<file path="src/rtl/matrix_panel_pkg.sv">
// Shared definitions for the scrolling LED matrix panel: the 2-bit mode
// encoding used on the mode input and throughout the panel logic.
package matrix_panel_pkg;

    typedef enum logic [1:0] {
        MODE_OFF      = 2'b00,
        MODE_STATIC   = 2'b01,
        MODE_SCROLL_L = 2'b10,
        MODE_SCROLL_R = 2'b11
    } mode_t;

endpackage

</file>
<file path="src/rtl/matrix_scan_timer.sv">
// Scan timing for the LED matrix: a prescaler sets the column period, the
// column index walks across the matrix, and a frame counter divides frames
// down to scroll steps. "clear" parks everything at zero; "run" lets it count.
module matrix_scan_timer #(
    parameter int COLS            = 7,
    parameter int SCAN_DIV        = 50000,
    parameter int FRAMES_PER_STEP = 8,
    localparam int CW = (COLS > 1) ? $clog2(COLS) : 1
) (
    input  logic          clk,
    input  logic          rst_n,
    input  logic          run,
    input  logic          clear,
    output logic [CW-1:0] col_idx,
    output logic          presc_zero,
    output logic          frame_tick,
    output logic          step
);

    localparam int PW = $clog2(SCAN_DIV);
    localparam int FW = (FRAMES_PER_STEP > 1) ? $clog2(FRAMES_PER_STEP) : 1;

    localparam logic [PW-1:0] PRESC_LAST = PW'(SCAN_DIV - 1);
    localparam logic [CW-1:0] COL_LAST   = CW'(COLS - 1);
    localparam logic [FW-1:0] FRAME_LAST = FW'(FRAMES_PER_STEP - 1);

    logic [PW-1:0] r_presc;
    logic [CW-1:0] r_col_idx;
    logic [FW-1:0] r_frame_cnt;
    logic          r_frame_tick;

    logic w_presc_wrap;
    logic w_col_wrap;
    logic w_frame_wrap;

    // Wrap detection for each level of the counter chain.
    always_comb begin
        w_presc_wrap = (r_presc == PRESC_LAST);
        w_col_wrap   = w_presc_wrap && (r_col_idx == COL_LAST);
        w_frame_wrap = w_col_wrap && (r_frame_cnt == FRAME_LAST);
    end

    // Counter chain; the tick is registered so it lands with col_idx == 0.
    always_ff @(posedge clk or negedge rst_n) begin
        if (!rst_n) begin
            r_presc      <= '0;
            r_col_idx    <= '0;
            r_frame_cnt  <= '0;
            r_frame_tick <= 1'b0;
        end else if (clear) begin
            r_presc      <= '0;
            r_col_idx    <= '0;
            r_frame_cnt  <= '0;
            r_frame_tick <= 1'b0;
        end else if (run) begin
            r_presc <= w_presc_wrap ? '0 : r_presc + 1'b1;
            if (w_presc_wrap) begin
                r_col_idx <= w_col_wrap ? '0 : r_col_idx + 1'b1;
            end
            if (w_col_wrap) begin
                r_frame_cnt <= w_frame_wrap ? '0 : r_frame_cnt + 1'b1;
            end
            r_frame_tick <= w_col_wrap;
        end else begin
            r_frame_tick <= 1'b0;
        end
    end

    assign col_idx    = r_col_idx;
    assign presc_zero = (r_presc == '0);
    assign frame_tick = r_frame_tick;
    assign step       = run && !clear && w_frame_wrap;

endmodule

</file>
<file path="src/rtl/matrix_scroll_panel.sv">
// Scrolling LED matrix controller: a writable message buffer of MSG_LEN
// columns shown through a COLS-wide window that can stay put or scroll
// left/right, scanned one column at a time.
// Optional build macro MATRIX_SCROLL_PANEL_GHOST_BLANK_EN blanks the first
// cycle of every column to suppress ghosting.
module matrix_scroll_panel
    import matrix_panel_pkg::*;
#(
    parameter int ROWS            = 5,
    parameter int COLS            = 7,
    parameter int MSG_LEN         = 16,
    parameter int SCAN_DIV        = 50000,
    parameter int FRAMES_PER_STEP = 8,
    localparam int AW = (MSG_LEN > 1) ? $clog2(MSG_LEN) : 1
) (
    input  logic            clk,
    input  logic            rst_n,
    input  logic [1:0]      mode,
    input  logic            wr_en,
    input  logic [AW-1:0]   wr_addr,
    input  logic [ROWS-1:0] wr_data,
    output logic [ROWS-1:0] row,
    output logic [COLS-1:0] col,
    output logic            frame_tick
);

    localparam int CW = (COLS > 1) ? $clog2(COLS) : 1;
    localparam logic [AW-1:0] OFF_LAST = AW'(MSG_LEN - 1);

    logic [ROWS-1:0] r_buf [MSG_LEN];
    logic [AW-1:0]   r_offset;
    logic [ROWS-1:0] r_row;
    logic [COLS-1:0] r_col;
    logic            r_frame_tick;

    mode_t           w_mode;
    logic            w_run;
    logic            w_clear;
    logic [CW-1:0]   w_col_idx;
    logic            w_presc_zero;
    logic            w_tick;
    logic            w_step;
    logic [AW-1:0]   w_rd_idx;

    // (offset + c) mod MSG_LEN with one carry bit, so no wrap is lost.
    function automatic logic [AW-1:0] buf_index(input logic [AW-1:0] off,
                                                input logic [CW-1:0] c);
        logic [AW:0] s;
        s = {1'b0, off} + (AW+1)'(c);
        if (s >= (AW+1)'(MSG_LEN)) begin
            s = s - (AW+1)'(MSG_LEN);
        end
        return s[AW-1:0];
    endfunction

    function automatic logic [COLS-1:0] onehot(input logic [CW-1:0] c);
        logic [COLS-1:0] v;
        v    = '0;
        v[c] = 1'b1;
        return v;
    endfunction

    assign w_mode   = mode_t'(mode);
    assign w_run    = (w_mode != MODE_OFF);
    assign w_clear  = (w_mode == MODE_OFF);
    assign w_rd_idx = buf_index(r_offset, w_col_idx);

    matrix_scan_timer #(
        .COLS            (COLS),
        .SCAN_DIV        (SCAN_DIV),
        .FRAMES_PER_STEP (FRAMES_PER_STEP)
    ) u_timer (
        .clk        (clk),
        .rst_n      (rst_n),
        .run        (w_run),
        .clear      (w_clear),
        .col_idx    (w_col_idx),
        .presc_zero (w_presc_zero),
        .frame_tick (w_tick),
        .step       (w_step)
    );

    // Message buffer: host writes accepted in every mode, bad addresses dropped.
    always_ff @(posedge clk or negedge rst_n) begin
        if (!rst_n) begin
            for (int i = 0; i < MSG_LEN; i++) begin
                r_buf[i] <= '0;
            end
        end else if (wr_en && (int'(wr_addr) < MSG_LEN)) begin
            r_buf[wr_addr] <= wr_data;
        end
    end

    // Window offset moves one column per scroll step; mode changes never reset it.
    always_ff @(posedge clk or negedge rst_n) begin
        if (!rst_n) begin
            r_offset <= '0;
        end else if (w_step) begin
            case (w_mode)
                MODE_SCROLL_L: r_offset <= (r_offset == OFF_LAST) ? '0 : r_offset + 1'b1;
                MODE_SCROLL_R: r_offset <= (r_offset == '0) ? OFF_LAST : r_offset - 1'b1;
                default:       r_offset <= r_offset;
            endcase
        end
    end

    // Registered drivers, one cycle behind the scan state and buffer contents.
    always_ff @(posedge clk or negedge rst_n) begin
        if (!rst_n) begin
            r_row        <= '0;
            r_col        <= '0;
            r_frame_tick <= 1'b0;
        end else if (w_mode == MODE_OFF) begin
            r_row        <= '0;
            r_col        <= '0;
            r_frame_tick <= 1'b0;
        end else begin
`ifdef MATRIX_SCROLL_PANEL_GHOST_BLANK_EN
            r_row <= w_presc_zero ? '0 : r_buf[w_rd_idx];
            r_col <= w_presc_zero ? '0 : onehot(w_col_idx);
`else
            r_row <= r_buf[w_rd_idx];
            r_col <= onehot(w_col_idx);
`endif
            r_frame_tick <= w_tick;
        end
    end

`ifndef MATRIX_SCROLL_PANEL_GHOST_BLANK_EN
    // Prescaler phase only matters when blanking is built in.
    logic w_unused;
    assign w_unused = w_presc_zero;
`endif

    assign row        = r_row;
    assign col        = r_col;
    assign frame_tick = r_frame_tick;

endmodule

</file>
<file path="config.mk">
export PLATFORM = ihp-sg13g2
export DESIGN_NAME = matrix_scroll_panel
export DESIGN_NICKNAME = d
export VERILOG_FILES = /design/src/rtl/matrix_panel_pkg.sv /design/src/rtl/matrix_scan_timer.sv /design/src/rtl/matrix_scroll_panel.sv
export SDC_FILE = /design/constraint.sdc
export NUM_CORES = 1
export LEC_CHECK = 0
export ABC_CLOCK_PERIOD_IN_PS = 1870
export BUFFER_PORTS_ARGS = -buffer_cell sg13g2_buf_2
export CAP_MARGIN = 20
export CORE_UTILIZATION = 30
export CTS_BUF_LIST = sg13g2_buf_16
export CTS_CLUSTER_DIAMETER = 80
export DETAILED_ROUTE_END_ITERATION = 16
export SETUP_SLACK_MARGIN = 0.05
export SLEW_MARGIN = 20
export SYNTH_ARGS = -nofsm -noshare
export SYNTH_HDL_FRONTEND = slang
export SYNTH_HIERARCHICAL = 1
export SYNTH_SLANG_ARGS = --single-unit
export TNS_END_PERCENT = 10
</file>
<file path="constraint.sdc">
create_clock -name clk -period 1.87 [get_ports clk]
set_input_delay 0.374 -clock clk [delete_from_list [all_inputs] [get_ports clk]]
set_output_delay 0.374 -clock clk [all_outputs]
set_load 0.01 [all_outputs]
</file>
# Word-level counts from Yosys, hierarchy flattened
# Index checks and enable logic that the tools add are counted.
# totals
out_inout_bits	13
register_bits	120
elab_cells	90
input_bits	14
# classes
muxes	28
addsub	7
bitwise_logic	2
n_eq_ne	6
reduce_logical	17
n_lt_le_gt_ge	6
# op_table
cell	count
$bwmux 80	1
$mux 16	3
$mux 3	8
$bmux 5 s4	1
$demux 5 s4	1
$mux 5	4
$add 16x1->16 const B	1
$eq 16x16->1 const B	1
$ge 5x5->1 const B	3
$mux 4	3
$not 4->5	2
$reduce_bool 2->1	5
$pmux 4 s2	1
$sub 4x1->4 const B	2
$mux 7	1
$add 3x1->3 const B	2
$eq 3x3->1 const B	2
$logic_and 1x1->1	6
$reduce_and 2->1	3
$add 4x3->5	1
$lt 5x1->1 const B	1
$add 4x1->4 const B	1
$eq 2x2->1 const B	2
$eq 4x4->1 const B	1
7 further kinds	10

# Logic depth before layout (Yosys ltp)
# Gate-level depths: netlist of run 1.
# depth
word_depth	8
ltp_mapped	10
depth_no_buf	9

# Cells and area by module
# The synthesis of run 1 kept the hierarchy.
# by_module_without_submodules
mod	cells_per_inst	seq_area_each_um2	area_each_um2	instances
matrix_scroll_panel	460	4751.9	9842.5	1
matrix_scan_timer	137	1126.7	2262.6	1

# Least setup slack after synthesis of run 1
# No wires, ideal clock.
# synth_path
path_type	input -> register
start	input port mode[0]
end	register r_offset[3]
slack_ns	0.249
t_required_ns	1.746
t_arrival_ns	1.497
stages	10
setup_time_ns	0.124
cell_sequence	nor2_2 > inv_1 > inv_1 > or2_1 > buf_4 > or3_1 > nor4_1 > nand2_1 > a21oi_1 > xor2_1
# synth_lines
item	line	source
start: declaration	matrix_scroll_panel.sv:18	input logic [1:0] mode,
$reduce_bool 2->1	matrix_scroll_panel.sv:64	assign w_run = (w_mode != MODE_OFF);
named net w_run	matrix_scroll_panel.sv:37	logic w_run;
$logic_and 1x1->1 (2 in series)	matrix_scan_timer.sv:72	assign step = run && !clear && w_frame_wrap;
named net w_step	matrix_scroll_panel.sv:42	logic w_step;
$reduce_and 2->1 (no source line)	--	
end signal: assignment	matrix_scroll_panel.sv:100	MODE_SCROLL_L: r_offset <= (r_offset == OFF_LAST) ? '0 : r_offset + 1'b1;
end signal: assignment	matrix_scroll_panel.sv:101	MODE_SCROLL_R: r_offset <= (r_offset == '0) ? OFF_LAST : r_offset - 1'b1;
end signal: assignment	matrix_scroll_panel.sv:102	default: r_offset <= r_offset;
end: declaration	matrix_scroll_panel.sv:31	logic [AW-1:0] r_offset;
# The timed path passes the listed nets, and every way through them passes these cells.
# A chain may end at the register's enable or synchronous reset.

# Final worst setup path of run 1
# layout_path
start	register r_offset[1]
end	register r_row[4] (netlist: row[4])
# layout_between
elab_chain_cells	8
# layout_lines
item	line	source
$add 4x3->5 *	matrix_scroll_panel.sv:49	s = {1'b0, off} + (AW+1)'(c);
$sub 4x1->4 / $ge 5x5->1 (equally long branches)	matrix_scroll_panel.sv:51, matrix_scroll_panel.sv:50	
$mux 4 *	matrix_scroll_panel.sv:50	if (s >= (AW+1)'(MSG_LEN)) begin
$not 4->5 (implied by the code) *	matrix_scroll_panel.sv:122	r_row <= r_buf[w_rd_idx];
$bmux 5 s4 *	matrix_scroll_panel.sv:122	
$mux 5 (implied by the code) * (2 in series)	matrix_scroll_panel.sv:122	
$mux 5 *	matrix_scroll_panel.sv:113	end else if (w_mode == MODE_OFF) begin
end signal: assignment	matrix_scroll_panel.sv:122	
end: declaration	matrix_scroll_panel.sv:32	logic [ROWS-1:0] r_row;
# Mark *: on every way between the ends. The rest lies on a longest branch, timed or not. The select of a mux whose other input is x is not followed.

==> results of run 1 <==
[layout by cell type (no fill, tap or decap), drive strengths merged, types with 7 or more instances in the layout]
cell type,n
and3,12
nand3,7
nor2b,27
nand2,20
mux4,10
dfrbpq,120
nand4,7
a221oi,17
nor3,17
a22oi,16
xnor2,11
o21ai,8
mux2,142
a21oi,37
buf,158
inv,18
xor2,9
nor2,40
[registers in the layout, indices dropped and copies added, names as in the netlist]
signal               flops
u_timer/r_frame_cnt      3
r_buf                   80
frame_tick               1
r_offset                 4
col                      7
u_timer/frame_tick       1
u_timer/r_presc         16
u_timer/col_idx          3
row                      5
[routing by layer]
metal | vias to the layer above | track usage, % | wire (um)
Metal5 | - | 0 | 0
Metal4 | 0 | 0 | 383
Metal3 | 59 | 8.62 | 9650
Metal2 | 2229 | 13.3 | 11500
Metal1 | 2480 | - | -
[cell type report]
class                           count  area share, %
Multi-Input combinational cell    414           38.3
Sequential cell                   120           40.0
Clock buffer                       49           15.1
Inverter                           10          0.371
Clock inverter                      8          0.296
Timing Repair Buffer              109           5.92
[report_power, final]
| part | internal [mW] | total (mW) | switching (mW) |
|---|---|---|---|
| combinational | 0.529 | 0.855 | 0.326 |
| sequential | 4.06 | 4.28 | 0.223 |
| clock | 3.80 | 5.02 | 1.22 |
| total | 8.38 | 10.2 | 1.77 |
[worst min-delay path by stage]
| stage | endpoint |
|---|---|
| floorplan | frame_tick |
| global placement | frame_tick |
| detailed placement | frame_tick |
| CTS | frame_tick |
| global route | frame_tick |
| finish | frame_tick |
==> metrics.md, run 1 <==
| Metric | Value |
|---|---|
| Status | finished with violations |
| Failing checks | max-fanout violations |
| Max-fanout violation count | 1 |
| Full die area | 0.0555 sq mm |
| Final Cell Area | between 0.01 and 0.015 sq mm |
| Die Y | ~240 um |
| CP max-delay cell | dfrbpq_1 |
| Worst Setup Start Kind | flip-flop |
| WP data required | 2.04 ns |
| Hold Slack | 0.253 ns |
| Worst path max stage delay | approximately 0.25 ns |
| # hold bufs at CTS | 0 |
| Kind of cell adding the most delay to the critical path | buffers and inverters |
| Reg2reg end | row[4] |
| Lkg Pwr | approximately 1700 nW |
| H-Tree Depth | 5 |
| Core Util, Final | a little under two fifths |
| Cts repair resizes | 0 |
| Cell count of the worst reg-to-reg path | 7 |
| Crit-path cells | xnor2_1 > buf_1 > buf_1 > mux2_1 > a221oi_1 > a22oi_1 > a21o_1 |
| Post-synthesis cell count | 594 |
| Cell Rows | 52 |
| # nets final | 718 |
| Root buffer cell | buf_16 |
| WP buf/inv | 2 |
| Dpl cells | 653 |
| Dpl hpwl | 15.7 mm |
| VDD IR max | 7.56 mV |
| Worst hold path depth | 1 |
| GRT Util Overall | approximately 5.4% |
| Kind of critical path | reg2reg |
| Setup Fix Bufs, Post-CTS | 0 |
| Antenna fix cells | 0 |
| Reg2reg start | r_offset[1] |
| Vias per cell | between 6 and 7 |
| Worst Skew | roughly 0.0053 ns |
| IO Count | 27 |
| Fin. Hold Viols | 0 |
| Hold WC Path Type | reg2reg |
| First-pass GRT wire length | ~34 mm |
| Routed length per instance | 30.3 um |
| RSZ-0062 raised after global routing | false |
| Relative slew slack | 84.1% |
| Final Routed Wirelength | roughly 22 mm |
| Multi-input combinational cell area | ~0.0056 sq mm |
| Setup TNS | 0 ns |
| Final setup vio count | 0 |
| Max-slew violations | 0 |
| Crit. End Element | flip-flop |
| Initial core utilization | 30.7% |
| Vias | roughly 4.8k |
| Total power | between 10 and 15 mW |
| Synth-to-Final Area Change | 21.8% |
| Fmax | about 600 MHz |
| Die X-Extent | 236 um |
| Flip-flop and latch area | ~0.0059 sq mm |
| Final min period | roughly 1.7 ns |
| Gr ovfl total | 0 |
| Vias in the first global route | slightly above 5k |
| IO Port Bufs | 26 |
| Avg Inst Size Synth | between 20 and 25 sq um |
| Number of nets with antenna violations after routing | 0 |
| Worst path depth | 7 |
| Clock sink total | 120 |
| Setup slack after layout | approximately 0.22 ns |
| Most used cell, CP | buf_1 |
| GP Congestion | roughly 0.44 |
| Share of post-route cells with drive strength above 1 | 13.0% |
| Max-cap violations | 0 |
| Final Cycle Share | between 80 and 90% |
| Pre-antenna DRT Iters | 4 |
| Crit path DAT | 1.82 ns |
| HP Start | u_timer/frame_tick |
| Num CTS Buffers | just under 50 |
| Worst-path clk slew | around 0.020 ns |
| Worst-path fanout max | 8 |
| CP endpoint | row[4] |
| Flop2flop setup slack | 0.22 ns |
| Fin cells | 710 |
| Worst-margin pin slew | 0.398 ns |
| Syn Nets | 608 |
| DP Area | roughly 0.012 sq mm |
| # fillers | ~2.4k |
| Largest net degree at the start of global routing | 17 |
| YS warnings | 4 |
| Post-route DRC | 0 |
| Tap cells | 0 |
| CTS tree | built |
| Initial antenna violation count | 0 |
| Worst setup path start | r_offset[1] |
| Pwr Density | about 690 mW/mm^2 |
| Clk buf depth | 3 |
| Core area | 0.0393 sq mm |
| Post-Syn Area | around 0.012 sq mm |
| Pre-CTS setup slack | 0.160 ns |
| Initial detailed-routing violation count | roughly 230 |
| Worst-Skew Late Latency | between 0.2 and 0.3 ns |
Power figures use the tool's default switching activity.
==> run 2, diff against run 1 <==
--- a/config.mk
+++ b/config.mk
@@ -5,7 +5,7 @@
 export SDC_FILE = /design/constraint.sdc
 export NUM_CORES = 1
 export LEC_CHECK = 0
-export ABC_CLOCK_PERIOD_IN_PS = 1870
+export ABC_CLOCK_PERIOD_IN_PS = 1900
 export BUFFER_PORTS_ARGS = -buffer_cell sg13g2_buf_2
 export CAP_MARGIN = 20
 export CORE_UTILIZATION = 30
==> constraint.sdc (replaced) <==
create_clock -name clk -period 1.9 [get_ports clk]
set_input_delay 0.38 -clock clk [delete_from_list [all_inputs] [get_ports clk]]
set_output_delay 0.38 -clock clk [all_outputs]
set_load 0.01 [all_outputs]
==> run 2 against run 1 <==
Against the previous run:
- wire length up 2.2%
- non-clock buffer count rose by 2
- via count grew 0.61%
- die area did not move
- the run still ends with max-fanout violations unresolved
- final area hardly changed
- utilization barely moved
- largest cell class unchanged
- sequential share of layout area hardly changed
- register-to-register slack better by 0.02 ns
- critical path depth fell by 1
==> metrics.md, run 2 (synthesis gave the netlist of run 1 again) <==
| Metric | Value |
|---|---|
| GRT Util Overall | 5.45% (+0.071 points) |
| Flip-flop and latch area | 0.00588 sq mm (unchanged) |
| Cts repair resizes | 0 (unchanged) |
| Kind of critical path | reg2reg |
| First-pass GRT wire length | 34.7 mm (+0.77%) |
| H-Tree Depth | 5 (unchanged) |
| Routed length per instance | 30.9 um (+1.9%) |
| Max-fanout violation count | 1 (unchanged) |
| Worst-path clk slew | 0.02 ns (about the same) |
| Number of nets with antenna violations after routing | 0 (unchanged) |
| Synth-to-Final Area Change | 21.8% (about the same) |
| # fillers | 2,381 (-0.13%) |
| Max-slew violations | 0 (unchanged) |
| Max reg flops | 80 (unchanged) |
| Worst-margin pin slew | 0.407 ns (+0.00931 ns) |
| Dpl hpwl | 15.9 mm (+1.8%) |
| Final Routed Wirelength | 22.0 mm (+2.2%) |
| Hold Slack | 0.257 ns (+0.00461 ns) |
| Crit. End Element | flip-flop |
| Status | finished with violations |
| Initial core utilization | 30.7% (unchanged) |
| CTS tree | built |
| Clk buf depth | 3 (unchanged) |
| Initial detailed-routing violation count | 261 (+14%) |
| Num CTS Buffers | 49 (unchanged) |
| Initial antenna violation count | 0 (unchanged) |
| WP data required | 2.06 ns (+0.02 ns) |
| Vias per cell | 6.74 (+0.33%) |
| Max-cap violations | 0 (unchanged) |
| Final setup vio count | 0 (unchanged) |
| Failing checks | max-fanout violations |
| Die X-Extent | 236 um (unchanged) |
| IO Count | 27 (unchanged) |
| Core Util, Final | 37.4% (about the same) |
| # nets final | 720 (+0.28%) |
| VDD IR max | 9.09 mV (+20%) |
| IO Port Bufs | 26 (unchanged) |
| Fin. Hold Viols | 0 (unchanged) |
| Commonest non-fill, non-tap cell in the layout | mux2_1 |
| Most frequent cells in the layout | 142 x mux2_1, 120 x dfrbpq_1, 79 x buf_1 |
| Setup TNS | 0 ns (unchanged) |
| Tap cells | 0 (unchanged) |
| GP Congestion | 0.445 (+0.27%) |
| Hold WC Path Type | reg2reg |
| # hold bufs at CTS | 0 (unchanged) |
| Core area | 0.0393 sq mm (unchanged) |
| Full die area | 0.0555 sq mm (unchanged) |
| Crit path DAT | 1.83 ns (about the same) |
| Worst-path fanout max | 8 (unchanged) |
| Worst Setup Start Kind | flip-flop |
| Vias | 4,797 (+0.61%) |
| Gr ovfl total | 0 (unchanged) |
| Post-route DRC | 0 (unchanged) |
| Fmax | 599 MHz (-0.86%) |
| Worst Skew | 0.00518 ns (-0.0000883 ns) |
| Lkg Pwr | 1660 nW (about the same) |
| Share of post-route cells with drive strength above 1 | 12.5% (-0.46 points) |
| Most flops, register | r_buf |
| Pwr Density | 680 mW/mm^2 (-1.6%) |
| Worst-Skew Late Latency | 0.29 ns (about the same) |
| Root buffer cell | buf_16 |
| Largest net degree at the start of global routing | 17 (unchanged) |
| Setup Fix Bufs, Post-CTS | 0 (unchanged) |
| Final min period | 1.67 ns (+0.0143 ns) |
| Relative slew slack | 83.7% (-0.37 points) |
| Vias in the first global route | 5,109 (-0.51%) |
| Die Y | 236 um (unchanged) |
| RSZ-0062 raised after global routing | false |
| Multi-input combinational cell area | 0.00562 sq mm (unchanged) |
| Pre-antenna DRT Iters | 4 (unchanged) |
| Final Cycle Share | 87.8% (-0.65 points) |
| Antenna fix cells | 0 (unchanged) |
| Cell Rows | 52 (unchanged) |
| Clock sink total | 120 (unchanged) |
run 2: cell count changes in the layout (fill, tap and decap cells not counted):
cell / previous run / this run
buf_2: 34 / 31
buf_1: 74 / 79
run 2: layer usage:
layer	wire (um)	global-route usage (%)	share of wire, %	up-vias
Metal1	-	-	-	2490
Metal2	11700	13.5	53	2221
Metal3	9770	8.67	44	76
Metal4	442	0.118	2.0	10
Metal5	50	0	0.23	-
run 2: area by class of cell:
type | instances | share of cell area [%]
clock buffer | 49 | 15.1
sequential | 120 | 40.0
multi-input combinational | 414 | 38.2
inverter | 10 | 0.370
clock inverter | 8 | 0.296
timing repair buffer | 111 | 5.97
run 2: where the power goes:
group          internal [mW]  total (mW)  switching [mW]
Combinational          0.522       0.839           0.317
Sequential              3.99        4.22           0.223
Clock                   3.74        4.94            1.20
run 2: through the flow:
| step | total power [mW] | std cells | setup slack, ns | cell area, sq um |
|---|---|---|---|---|
| global route | 10.3 | 712 | 0.0609 | 14700 |
| detailed placement | 5.07 | 655 | 0.134 | 12400 |
| CTS | 10.0 | 712 | 0.216 | 14700 |
| global placement | 5.05 | 655 | 0.192 | 12400 |
| floorplan | 4.81 | 594 | 0.273 | 12100 |
| finish | 10.0 | 712 | 0.232 | 14700 |
run 2: worst paths after layout:
check                                        start                  to  slack [ns]  cells after the start
worst min register to register  u_timer/frame_tick          frame_tick        0.26                      1
max in group asynchronous                    rst_n  u_timer/r_presc[5]        1.04                      3
worst max register to register  u_timer/col_idx[1]              row[4]        0.23                      6
worst max-delay path            u_timer/col_idx[1]              row[4]        0.23                      6
min in group asynchronous                    rst_n              col[2]        0.51                      2
worst min-delay path            u_timer/frame_tick          frame_tick        0.26                      1
run 2: worst max-delay path, cell delays in order, from the launching register on:
cell      delay (ns)
dfrbpq_1        0.18
buf_1           0.16
a22oi_1         0.20
o21ai_1         0.24
nand4_1         0.35
a221oi_1        0.30
a21o_1          0.13
